<file path="src/rtl/svm_pkg.sv">
// Shared types and width helpers for the sequential SVM datapath.
package svm_pkg;

  typedef enum logic [1:0] {
    IDLE   = 2'd0,
    MAC    = 2'd1,
    DECIDE = 2'd2
  } state_e;

  // Wide enough for N_features full-scale products plus the bias, with a spare sign bit.
  function automatic int acc_width(input int fw, input int ww, input int bw, input int nf);
    int m;
    m = fw + 1 + ww + $clog2(nf);
    if (bw > m) m = bw;
    return m + 1;
  endfunction

  function automatic int idx_width(input int n);
    return (n <= 1) ? 1 : $clog2(n);
  endfunction

endpackage

</file>
<file path="src/rtl/svm_mac_acc.sv">
// Signed multiply-accumulate: acc += signed({0,feat}) * wgt, with clear taking priority.
module svm_mac_acc
  import svm_pkg::*;
#(
  parameter int FW = 4,
  parameter int WW = 8,
  parameter int AW = acc_width(FW, WW, 12, 11)
) (
  input  logic                 clk,
  input  logic                 rst_n,
  input  logic                 clr_i,
  input  logic                 en_i,
  input  logic [FW-1:0]        feat_i,
  input  logic signed [WW-1:0] wgt_i,
  output logic signed [AW-1:0] acc_o
);

  logic signed [FW:0]      feat_s;
  logic signed [FW+WW:0]   prod;
  logic signed [AW-1:0]    acc_q, acc_d;

  assign feat_s = $signed({1'b0, feat_i});
  assign prod   = feat_s * wgt_i;

  always_comb begin
    acc_d = acc_q;
    if (clr_i)     acc_d = '0;
    else if (en_i) acc_d = acc_q + AW'(prod);
  end

  always_ff @(posedge clk or negedge rst_n) begin
    if (!rst_n) acc_q <= '0;
    else        acc_q <= acc_d;
  end

  assign acc_o = acc_q;

endmodule

</file>
<file path="src/rtl/svm_seq_datapath.sv">
// Sequential one-vs-one SVM datapath: one feature MAC per cycle, then a binary decision
// handed to the external picker, repeated until the picker reports a winner.
module svm_seq_datapath
  import svm_pkg::*;
#(
  parameter int N_features  = 11,
  parameter int featWidth   = 4,
  parameter int weightWidth = 8,
  parameter int biasWidth   = 12,
  parameter int N_classes   = 7
) (
  input  logic                                 clk,
  input  logic                                 rst_n,
  input  logic                                 start,
  input  logic [featWidth*N_features-1:0]      features,
  input  logic signed [weightWidth*N_features-1:0] weight,
  input  logic signed [biasWidth-1:0]          bia,
  input  logic                                 ready,
  output logic                                 svmready,
  output logic                                 w_class,
  output logic                                 busy,
  output logic                                 done,
  output logic                                 err
);

  localparam int AccWidth = acc_width(featWidth, weightWidth, biasWidth, N_features);
  localparam int IdxW     = idx_width(N_features);
  localparam int CmpW     = idx_width(N_classes);
  localparam logic [IdxW-1:0] IdxLast = IdxW'(N_features - 1);
  localparam logic [CmpW-1:0] CmpLast = CmpW'(N_classes - 1);

  state_e                          state_q, state_d;
  logic [featWidth*N_features-1:0] features_q, features_d;
  logic [IdxW-1:0]                 idx_q, idx_d;
  logic [CmpW-1:0]                 cmp_q, cmp_d, cmp_inc;
  logic                            err_q, err_d;

  logic                            mac_clr, mac_en;
  logic [featWidth-1:0]            feat_cur;
  logic signed [weightWidth-1:0]   wgt_cur;
  logic signed [AccWidth-1:0]      acc, sum;

  assign feat_cur = features_q[idx_q*featWidth +: featWidth];
  assign wgt_cur  = weight[idx_q*weightWidth +: weightWidth];
  assign sum      = acc + AccWidth'(bia);
  assign cmp_inc  = cmp_q + 1'b1;

  svm_mac_acc #(
    .FW (featWidth),
    .WW (weightWidth),
    .AW (AccWidth)
  ) u_mac (
    .clk    (clk),
    .rst_n  (rst_n),
    .clr_i  (mac_clr),
    .en_i   (mac_en),
    .feat_i (feat_cur),
    .wgt_i  (wgt_cur),
    .acc_o  (acc)
  );

  always_ff @(posedge clk or negedge rst_n) begin
    if (!rst_n) begin
      state_q    <= IDLE;
      features_q <= '0;
      idx_q      <= '0;
      cmp_q      <= '0;
      err_q      <= 1'b0;
    end else begin
      state_q    <= state_d;
      features_q <= features_d;
      idx_q      <= idx_d;
      cmp_q      <= cmp_d;
      err_q      <= err_d;
    end
  end

  always_comb begin
    state_d    = state_q;
    features_d = features_q;
    idx_d      = idx_q;
    cmp_d      = cmp_q;
    err_d      = err_q;
    case (state_q)
      IDLE: begin
        if (start) begin
          features_d = features;
          idx_d      = '0;
          cmp_d      = '0;
          err_d      = 1'b0;
          state_d    = MAC;
        end
      end
      MAC: begin
        if (idx_q == IdxLast) begin
          idx_d   = '0;
          state_d = DECIDE;
        end else begin
          idx_d = idx_q + 1'b1;
        end
      end
      DECIDE: begin
        idx_d = '0;
        if (ready) begin
          state_d = IDLE;
        end else begin
          cmp_d = cmp_inc;
          // Every classifier has been evaluated without the picker settling on a winner.
          if (cmp_inc == CmpLast) begin
            err_d   = 1'b1;
            state_d = IDLE;
          end else begin
            state_d = MAC;
          end
        end
      end
      default: state_d = IDLE;
    endcase
  end

  always_comb begin
    mac_clr  = ((state_q == IDLE) && start) || ((state_q == DECIDE) && !ready);
    mac_en   = (state_q == MAC);
    svmready = (state_q == DECIDE);
    busy     = (state_q != IDLE);
    done     = (state_q == DECIDE) && ready;
    w_class  = (state_q == DECIDE) && (sum[AccWidth-1] || (sum == '0));
    err      = err_q;
  end

endmodule

</file>
<file path="config.mk">
export PLATFORM = ihp-sg13g2
export DESIGN_NAME = svm_seq_datapath
export DESIGN_NICKNAME = d
export VERILOG_FILES = /design/src/rtl/svm_pkg.sv /design/src/rtl/svm_mac_acc.sv /design/src/rtl/svm_seq_datapath.sv
export SDC_FILE = /design/constraint.sdc
export NUM_CORES = 1
export LEC_CHECK = 0
export ABC_CLOCK_PERIOD_IN_PS = 4450
export BUFFER_PORTS_ARGS = -buffer_cell sg13g2_buf_1
export CORE_ASPECT_RATIO = 1.4
export CORE_MARGIN = 25
export CORE_UTILIZATION = 48
export DETAILED_ROUTE_END_ITERATION = 7
export PLACE_DENSITY = 0.78
export SYNTH_ARGS = -nofsm -noshare
export SYNTH_HDL_FRONTEND = slang
export SYNTH_SLANG_ARGS = --single-unit
</file>
<file path="constraint.sdc">
create_clock -name clk -period 4.45 [get_ports clk]
set_input_delay 0.89 -clock clk [delete_from_list [all_inputs] [get_ports clk]]
set_output_delay 0.89 -clock clk [all_outputs]
set_load 0.01 [all_outputs]
</file>
After elaboration in Yosys (flattened, before gate mapping)

Index checks and enable logic that the tools add are counted.

Register bits: 72
Input bits: 148
Output and inout port bits: 5
Word-level logic and storage cells: 56

Add/sub/neg operators: 4
Multipliers: 1
Equality and inequality tests: 8
Shift operators: 2
Muxes and demuxes: 17
Reductions and logical operators: 18

Operators by type and width:

| kind                  | count |
|---|---|
| $shiftx A88 B8 Y8     | 1 |
| $shiftx A44 B7 Y4     | 1 |
| $mux W18              | 2 |
| $add A18 B12 Y18      | 1 |
| $add A18 B13 Y18      | 1 |
| $logic_not A18 Y1     | 1 |
| $mul A5 B8 Y13        | 1 |
| $pmux W4 S3           | 1 |
| $mux W4               | 2 |
| $mux W3               | 2 |
| $pmux W2 S3           | 1 |
| $pmux W3 S2           | 1 |
| $reduce_and A2 Y1     | 3 |
| $reduce_bool A2 Y1    | 3 |
| $mux W1               | 5 |
| $add A4 B1 Y4 const B | 1 |
| $eq A4 B4 Y1 const B  | 1 |
| $logic_and A1 B1 Y1   | 4 |
| $mux W2               | 2 |
| $ne A2 B1 Y1 const B  | 2 |
| $ne A2 B2 Y1 const B  | 2 |
| $reduce_and A4 Y1     | 1 |
| $add A3 B1 Y3 const B | 1 |
| $eq A3 B3 Y1 const B  | 1 |
| other kinds (8)       | 9 |

Longest topological paths before layout

Gate-level depths: netlist of run 1.

Word-level depth: 5
Gate-level depth with buffers: 24
Mapped depth without buffers: 19

Hierarchy

Synthesis of run 1 repeated with hierarchy kept, for this count alone.

Cells, all modules: 961
Area, all modules: 13,381.6 um2

Modules (own cells, without submodules):

| module           | times used | cells each | area each (um2) | seq. area each (um2) |
|---|---|---|---|---|
| svm_seq_datapath | 1          | 368        | 6,830.5         | 2,645.4 |
| svm_mac_acc      | 1          | 593        | 6,551.1         | 881.8 |

Least setup slack after synthesis of run 1

OpenSTA, ideal clock, no wires.

Kind: input port to output port
From: input port bia[0]
To: output port w_class
Data arrival time: 2,942 ps
Data required time: 3,560 ps
Path slack: 618 ps
Stages on the path: 18
Path buffers: 0
Cells stage by stage: a21o_1 -> a221oi_1 -> o21ai_1 -> a221oi_1 -> o21ai_1 -> a221oi_1 -> o21ai_1 -> a221oi_1 -> o21ai_1 -> a221oi_1 -> nor2_1 -> nor2_1 -> a22oi_1 -> nor2b_1 -> o21ai_1 -> nor4_1 -> o21ai_1 -> a21oi_1

Longest elaborated chain between the ends: 4

RTL lines:

| element                 | line                    | text |
|---|---|---|
| from (decl)             | svm_seq_datapath.sv:17  | `input logic signed [biasWidth-1:0] bia,` |
| $add A18 B12 Y18 (*)    | svm_seq_datapath.sv:45  | `assign sum = acc + AccWidth'(bia);` |
| $logic_not A18 Y1       | svm_seq_datapath.sv:127 | `w_class = (state_q == DECIDE) && (sum[AccWidth-1] \|\| (sum == '0));` |
| $logic_or A1 B1 Y1 (*)  | svm_seq_datapath.sv:127 |  |
| $logic_and A1 B1 Y1 (*) | svm_seq_datapath.sv:127 |  |
| to (decl)               | svm_seq_datapath.sv:20  | `output logic w_class,` |

Every way passes the cells marked *; elsewhere a longest branch is shown, timed or not.

Final worst setup path of run 1

Same ends and word-level chain as after synthesis.

==> out/metrics.cfg, run 1 <==
[status]
outcome=finished with violations
violations=max-fanout violations

[grt]
overflow=0
antenna_found_initial=0
grt_max_degree=17
grt_pass1_vias=7310
grt_pass1_wl_um=48300
grtUsagemetal2=0.230
use_metal4=0.00626
metal3_usage=0.130
grt_usage=0.0889
top_usage_layer=Metal2

[clock_tree]
cts_buffer_depth=2
clk_transition_reported_paths_ps=30
ctsRootBufferMaster=buf_8
cts_tree=done
numCtsBuffers=17
insertion_delay_ps=290
cts_sinks=72
cts_htree_levels=4

[place]
hpwlAfterDp_um=26600
place_area_um2=14200
place.gp.congestion=0.601
portBuffers=152

[timing]
fin_setup_tns_ps=0
timing.fmax_mhz=226
rsz0062_at_grt=true
setup_violations=0
slew_headroom=0.822
hold_viol_final=0
period_share=0.992
drv_fanout=1
worst_slew_pin_slew_ps=446
fin_crit_ps=4420
maxSlewViolCount=0
skew_ps=5.01

[synth]
yosysUniqueCellTypes=36
synth-seq-area-share=0.262
yosysMostFrequentCell=o21ai_1
synthesis.area_um2=13500
synth_top_area_frac=0.262
synth_warnings=1
synth_flop_cell=dfrbpq_1
synth.largest_area_cell=dfrbpq_1
synthTopCellsByCount=o21ai_1, nor2_1, dfrbpq_1
ys_seq_elements=72
synth_area_leaders=dfrbpq_1, mux2_1, o21ai_1
postSynthCellCount=986
avgSynthCellArea_um2=13.7
syn_nets=1134

[die]
start_util=0.485
die_area_um2=47500
rows=52
taps=0
die_width_um=192
die_y_um=248
core_um2=27700
io-pin-count=153

[layout]
fin_area_um2=15100
seq_area_um2=3530
antenna_cells=0
nets=1295
areaGrowthSynthToFinish_pct=12.2
multi_input_area_um2=8810
fillCellCount=1594
drive_gt1_frac=0.0295

[worst_setup_path]
critPathArrivalTime_ps=3530
start_kind=input port
cp-end-kind=output port
critPathKind=in2out
cp.required_ps=3560
crit_fanout=5

[drt]
postRouteAntennaNets=0
vias_per_cell=6.61
drc=0
first_pass_iters=5
drt_iter0_markers=549
wl_per_cell_um=27.3
wirelength_um=31500
vias=7625

[flow_run]
cap_violations=0

[worst_hold_path]
hold_path_class=reg2reg

-- per-layer routing --
metal	vias up	routed length (µm)
Metal5	-	63
Metal3	314	13100
Metal2	3421	15900
Metal4	10	2390
Metal1	3880	-
-- cell type report --
type | count | area share
multi-input cells | 779 | 0.583
repair buffers | 236 | 0.116
inverters | 41 | 0.0148
clock inverters | 8 | 0.00288
clock buffers | 17 | 0.0496
flip-flops and latches | 72 | 0.233
-- worst max-delay path, cell delays in order --
cell and delay, ps:
buf_8 60, a21o_1 110, a221oi_1 180, o21ai_1 140
a221oi_1 240, o21ai_1 110, a221oi_1 200, o21ai_1 130
a221oi_1 220, o21ai_1 150, a221oi_1 200, buf_1 120
nor3_2 60, a22oi_1 90, nor2b_1 50, o21ai_1 140
buf_1 110, nand3_1 80, o21ai_1 60, a21oi_1 100
buf_2 100
-- state kept, by name, indices dropped and copies added, names as in the netlist --
signal / count
cmp_q: 3
features_q: 44
state_q: 2
u_mac.acc_o: 18
idx_q: 4
err: 1
-- placed cells by master, fill, tap and decap left out --
cell type | synthesis | layout
dfrbpq_1 | 72 | 72
nor2b_2 | 2 | 2
nor2b_1 | 19 | 19
nor4_1 | 9 | 7
mux4_1 | 15 | 15
nor4_2 | 1 | 3
mux2_1 | 71 | 71
nor3_2 | 1 | 2
nor3_1 | 25 | 24
a221oi_1 | 23 | 23
nand4_1 | 4 | 4
nand3_1 | 40 | 40
a22oi_1 | 51 | 51
nand2_1 | 61 | 61
a21oi_1 | 57 | 57
nand2b_1 | 26 | 26
a21o_1 | 26 | 26
and4_1 | 4 | 4
buf_8 | 3 | 3
nand3b_1 | 6 | 6
or4_1 | 8 | 8
o21ai_1 | 104 | 104
and3_1 | 11 | 11
and2_1 | 23 | 23
inv_1 | 41 | 49
xnor2_1 | 49 | 49
or3_1 | 4 | 4
nor2_1 | 95 | 94
nand2b_2 | 1 | 1
buf_1 | 61 | 229
nor2_2 | 1 | 2
buf_16 | 3 | 16
xor2_1 | 25 | 25
buf_2 | 19 | 5
or2_1 | 17 | 17
-- final timing paths --
check,from,slack [ps],end,depth (start not counted)
worst min register to register,err,290,err,2
worst max register to register,idx_q[0],480,u_mac.acc_o[16],21
worst max-delay path,bia[0],30,w_class,21
min in group asynchronous,rst_n,790,u_mac.acc_o[17],1
worst min-delay path,err,290,err,2
max in group asynchronous,rst_n,2730,features_q[32],5
-- repair_timing --
item / 4_1_cts / 5_1_grt
setup buffers: 0 / 7
resized for setup: 0 / 9
hold buffers: 0 / 0
endpoints found under the setup margin: 0 / 1
hold endpoints to repair: 0 / 0
-- cells by family (layout without fill, tap and decap cells) --
kind of cell	Yosys count	in the layout	synth area share
xor gates and xnor gates	74	74	0.0798
muxes	86	86	0.138
and+or+nand+nor	358	358	0.235
DFF	72	72	0.262
buffers and inverters	135	302	0.0862
AOI/OAI and AO/OA	261	261	0.199
-- through the flow --
stage	cells	setup slack (ps)	hold WS, ps	util
3_3_place_gp	1121	186	286	0.512
6_report	1153	33.6	293	0.545
5_1_grt	1153	-242	309	0.545
2_1_floorplan	986	618	280	-
4_1_cts	1146	50.7	295	0.540
3_5_place_dp	1121	62.6	286	0.512
Power of run 1 is left out: the tool's default activity adds up to more than one toggle a clock period on the data nets, which glitch-free logic cannot reach.
==> run 2, diff against run 1 <==
Settings changed: ABC_CLOCK_PERIOD_IN_PS 4450 to 3800, PLACE_DENSITY 0.78 to 0.81.
Clock period 4.45 ns to 3.8 ns, I/O delays scaled along.
==> run 2 against run 1 <==
Compared with the run above:
- the flow finishes with violations (max-fanout violations, negative setup slack)
- worst hold slack improved by 4.7 ps
- register-to-register slack got worse by 210 ps
- wire length rose by 6.3%
- global-route usage rose by 0.35 points
- sequential share of layout area fell by 0.80 points
- die area did not move
- setup slack got worse by 190 ps
- final area rose by 3.7%
- flip-flop and latch count did not move
- non-clock buffer count rose by 66
- core utilization rose by 2.0 points
==> out/metrics.cfg, run 2 (synthesis results as in run 1) <==
[status]
outcome=finished with violations  ; unchanged
violations=max-fanout violations, negative setup slack  ; was max-fanout violations

[worst_setup_path]
critPathKind=in2out  ; unchanged
start_kind=input port  ; unchanged
cp.required_ps=3040  ; was 3560 ps
cp-end-kind=output port  ; unchanged
critPathArrivalTime_ps=3200  ; was 3530 ps
crit_fanout=3  ; was 5

[die]
core_um2=27700  ; unchanged
rows=52  ; unchanged
taps=0  ; unchanged
io-pin-count=153  ; unchanged
die_area_um2=47500  ; unchanged
die_width_um=192  ; unchanged
die_y_um=248  ; unchanged
start_util=0.485  ; unchanged

[grt]
antenna_found_initial=0  ; unchanged
grt_max_degree=17  ; unchanged
grt_usage=0.0924  ; was 0.0889
grt_pass1_wl_um=50400  ; was 48300 µm
overflow=0  ; unchanged
grt_pass1_vias=7408  ; was 7310

[worst_hold_path]
hold_path_class=reg2reg  ; unchanged

[timing]
rsz0062_at_grt=true  ; unchanged
period_share=1.04
timing.fmax_mhz=253
worst_slew_pin_slew_ps=466  ; was 446 ps
hold_viol_final=0  ; unchanged
slew_headroom=0.814  ; was 0.822
setup_violations=1  ; was 0
finalWorstSetupSlack_ps=-159  ; was 33.6 ps
maxSlewViolCount=0  ; unchanged
fin_crit_ps=3960
skew_ps=10.6  ; was 5.01 ps
drv_fanout=1  ; unchanged

[drt]
vias_per_cell=6.62  ; was 6.61
postRouteAntennaNets=0  ; unchanged
drc=0  ; unchanged
drt_iter0_markers=635  ; was 549
wirelength_um=33500  ; was 31500 µm
vias=8072  ; was 7625
first_pass_iters=4  ; was 5
wl_per_cell_um=27.5  ; was 27.3 µm

[layout]
largest_reg_flops=44  ; unchanged
areaGrowthSynthToFinish_pct=16.3  ; was 12.2%
layout_commonest_cell=buf_1  ; unchanged
fin_area_um2=15700  ; was 15100 µm²
nets=1361  ; was 1295
antenna_cells=0  ; unchanged
drive_gt1_frac=0.0418  ; was 0.0295
top_register=features_q  ; unchanged
final_cell_mix=buf_1, o21ai_1, nor2_1, mux2_1, dfrbpq_1  ; was buf_1, o21ai_1, nor2_1, dfrbpq_1, mux2_1

[clock_tree]
cts_htree_levels=4  ; unchanged
ctsRootBufferMaster=buf_8  ; unchanged
numCtsBuffers=17  ; unchanged
insertion_delay_ps=300  ; was 290 ps
cts_buffer_depth=2  ; unchanged
cts_sinks=72  ; unchanged
cts_tree=done  ; unchanged
clk_transition_reported_paths_ps=30  ; about the same

[place]
place.gp.congestion=0.613  ; was 0.601
portBuffers=152  ; unchanged
hpwlAfterDp_um=27600  ; was 26600 µm
place_area_um2=14600  ; was 14200 µm²

[flow_run]
cap_violations=0  ; unchanged

run 2: final timing paths:
path | end | slack [ps] | cells past startpoint | startpoint
max in group asynchronous | u_mac.acc_o[11] | 2310 | 4 | rst_n
max reg2reg | u_mac.acc_o[17] | 270 | 23 | idx_q[0]
min in group asynchronous | features_q[35] | 730 | 1 | rst_n
min | err | 300 | 2 | err
max | w_class | -160 | 20 | bia[0]
min reg2reg | err | 300 | 2 | err
run 2: repair_timing:
| action | in CTS | in global routing |
|---|---|---|
| gates resized for setup | 2 | 10 |
| hold buffers | 0 | 0 |
| setup buffers | 0 | 20 |
| setup endpoints to repair | 1 | 7 |
| pin swaps | 1 | 21 |
run 2: cell type report:
type	instances	area [µm²]
fill	1551	12100
inverter	41	223
sequential	72	3530
timing repair buffer	302	2300
clock buffer	17	749
multi-input combinational	779	8820
clock inverter	8	43.5
run 2: per-stage QoR:
stage	cells	utilization	hold slack, ps	worst slack [ps]	setup TNS [ps]
CTS	1199	0.557	305	-95.6	-95.6
global route	1219	0.565	323	-347	-347
global placement	1174	0.528	283	-36.0	-36.0
floorplan	986	-	280	228	0
detailed placement	1174	0.528	296	-129	-129
finish	1219	0.565	298	-159	-159
run 2: worst max-delay path, stage by stage:
cell and delay [ps]:
buf_2 70, a21o_1 110, a221oi_1 170, o21ai_1 110, a221oi_1 220, o21ai_1 100
a221oi_1 180, o21ai_1 110, a221oi_1 190, o21ai_1 120, buf_1 90, buf_1 70
nor3_1 90, a21oi_1 60, nor4_1 190, o21ai_1 120, nor4_2 160, o21ai_1 90
a21oi_2 90, buf_2 100
run 2: routing by layer:
| layer | part of all wire | vias to the layer above | wire length [µm] | track usage |
|---|---|---|---|---|
| Metal4 | 0.092 | 10 | 3080 | 0.0112 |
| Metal1 | - | 4010 | - | - |
| Metal5 | 0.0016 | - | 54 | 0 |
| Metal2 | 0.50 | 3640 | 16900 | 0.244 |
| Metal3 | 0.40 | 412 | 13500 | 0.128 |
Power of run 2 is left out for the same reason.
==> run 3, diff against run 2 <==
Settings changed: CAP_MARGIN set to 0, PLACE_DENSITY 0.81 to unset, PLACE_DENSITY_LB_ADDON set to 0.15.
==> run 3 against run 2 <==
Compared with the run above:
- final area grew 2.5%
- critical path depth grew 1
- the run still ends with max-fanout violations, negative setup slack unresolved
- global-route usage grew 0.24 points
- wire length grew 0.71%
- non-clock buffer count grew 47
==> out/metrics.cfg, run 3 (synthesis results as in run 1) <==
[status]
outcome=finished with violations  ; unchanged
violations=max-fanout violations, negative setup slack  ; unchanged

[timing]
fin_crit_ps=3950  ; was 3960 ps
hold_viol_final=0  ; unchanged
rsz0062_at_grt=true  ; unchanged
setup_violations=1  ; unchanged
drv_fanout=1  ; unchanged
worst_slew_pin_slew_ps=380  ; was 466 ps
timing.fmax_mhz=253  ; about the same
maxSlewViolCount=0  ; unchanged
skew_ps=5.95  ; was 10.6 ps
slew_headroom=0.849  ; was 0.814
finalWorstSetupSlack_ps=-149  ; was -159 ps
period_share=1.04  ; about the same

[worst_setup_path]
worst_setup_path_startpoint=bia[0]  ; unchanged
worstRegToRegCells=22  ; was 23
critPathArrivalTime_ps=3190  ; was 3200 ps
crit_fanout=3  ; unchanged
path_buf_inv=4  ; unchanged
cpPeakStageDelay_ps=210  ; was 220 ps
reg2reg_from=idx_q[0]  ; unchanged
cp_num_cells=21  ; was 20
start_kind=input port  ; unchanged
path_common_cell=o21ai_1  ; unchanged
r2r_end=u_mac.acc_o[17]  ; unchanged
path_cells=buf_2, a21o_1, a221oi_1, o21ai_1, a221oi_1, o21ai_1, a221oi_1, o21ai_1, a221oi_1, o21ai_1, a221oi_1, nor2_1, nor2_1, buf_1, nor4_1, o21ai_1, buf_1, nand3_1, o21ai_1, a21oi_1, buf_2  ; was buf_2, a21o_1, a221oi_1, o21ai_1, a221oi_1, o21ai_1, a221oi_1, o21ai_1, a221oi_1, o21ai_1, buf_1, buf_1, nor3_1, a21oi_1, nor4_1, o21ai_1, nor4_2, o21ai_1, a21oi_2, buf_2
crit_family=compound AO/OA/AOI/OAI gates  ; unchanged
critPathKind=in2out  ; unchanged
r2r_setup_slack_ps=270  ; about the same
critPathCapture=w_class  ; unchanged
cp_slowest_cell=a221oi_1  ; unchanged
cp.required_ps=3040  ; about the same
cp-end-kind=output port  ; unchanged

[place]
portBuffers=152  ; unchanged
hpwlAfterDp_um=28500  ; was 27600 µm
place.gp.congestion=0.595  ; was 0.613
placed_cells=1224  ; was 1174

[drt]
vias_per_cell=6.22  ; was 6.62
first_pass_iters=5  ; was 4
postRouteAntennaNets=0  ; unchanged
routed.top_layer=Metal5  ; unchanged
drc=0  ; unchanged
vias=7872  ; was 8072
wirelength_um=33700  ; was 33500 µm
drt_iter0_markers=564  ; was 635
routed-wl-metal3_um=14300  ; was 13500 µm
wl_per_cell_um=26.6  ; was 27.5 µm
dr_wl_metal4_um=1670  ; was 3080 µm
metal2_length_um=17700  ; was 16900 µm

[layout]
antenna_cells=0  ; unchanged
postLayoutCoreUtil=0.578  ; was 0.565
top_register=features_q  ; unchanged
final_cell_mix=buf_1, o21ai_1, nor2_1, dfrbpq_1, mux2_1  ; was buf_1, o21ai_1, nor2_1, mux2_1, dfrbpq_1
stdcell_count=1266  ; was 1219
seq_area_um2=3530  ; about the same
nets=1408  ; was 1361
multi_input_area_um2=8820  ; about the same
drive_gt1_frac=0.0529  ; was 0.0418
fillCellCount=1603  ; was 1551
largest_reg_flops=44  ; unchanged
areaGrowthSynthToFinish_pct=19.2  ; was 16.3%
layout_commonest_cell=buf_1  ; unchanged

[grt]
overflow=0  ; unchanged
grt_usage=0.0948  ; was 0.0924
antenna_found_initial=0  ; unchanged
grt_pass1_wl_um=51500  ; was 50400 µm
grt_max_degree=17  ; unchanged
grt_pass1_vias=7745  ; was 7408

[die]
start_util=0.485  ; unchanged
taps=0  ; unchanged
rows=52  ; unchanged
core_um2=27700  ; unchanged
die_area_um2=47500  ; unchanged
die_width_um=192  ; unchanged
die_y_um=248  ; unchanged
io-pin-count=153  ; unchanged

[clock_tree]
postCtsHoldBufs=0  ; unchanged
cts_tree=done  ; unchanged
insertion_delay_ps=290  ; was 300 ps
numCtsBuffers=17  ; unchanged
ctsRootBufferMaster=buf_8  ; unchanged
cts_htree_levels=4  ; unchanged
clk_transition_reported_paths_ps=30  ; about the same
cts_sinks=72  ; unchanged
cts_buffer_depth=2  ; unchanged

[worst_hold_path]
hold_path_class=reg2reg  ; unchanged

[flow_run]
cap_violations=0  ; unchanged

## run 3: changes by cell type in the layout (fill, tap and decap cells not counted), moves of 2 or more
| cell | before | now |
|---|---|---|
| buf_2 | 14 | 29 |
| buf_1 | 282 | 311 |
| dfrbpq_1 | 70 | 72 |
| dfrbpq_2 | 2 | 0 |
| buf_4 | 2 | 5 |
## run 3: worst min-delay path: stages, from the launching register on
cell	delay (ps)
dfrbpq_1	170
inv_1	30
a21oi_1	50
## run 3: how the worst min path moves through the flow
stage	startpoint	endpoint	slack, ps	cells past startpoint
6_report	err	err	290	2
5_1_grt	err	err	310	2
4_1_cts	err	err	290	2
3_5_place_dp	err	err	280	2
3_3_place_gp	err	err	280	2
2_1_floorplan	cmp_q[1]	cmp_q[1]	280	1
## run 3: what timing repair did
item                                    CTS  global route
endpoints found under the setup margin    1             5
gates resized for setup                   3            13
setup buffers                             0            17
hold endpoints to repair                  0             0
pin swaps                                 0            26
## run 3: layout make-up
cell class,instances,area share
inverters,41,0.0139
clock buffers,17,0.0467
multi-input cells,779,0.549
repair buffers,349,0.167
clock inverters,8,0.00271
flip-flops and latches,72,0.220
## run 3: layer usage
metal | vias up | GRT usage
Metal3 | 251 | 0.142
Metal2 | 3513 | 0.246
Metal1 | 4102 | -
Metal5 | - | 0
Metal4 | 6 | 0.00168
## run 3: stage by stage
stage               TNS (ps)  hold slack, ps  area (µm²)  setup slack [ps]
floorplan                  0             280       13500               228
global placement       -88.7             281       15000             -88.7
detailed placement      -179             284       15000              -179
CTS                     -145             293       15800              -145
global route            -435             314       16000              -423
finish                  -149             287       16000              -149
Power of run 3 is left out for the same reason.
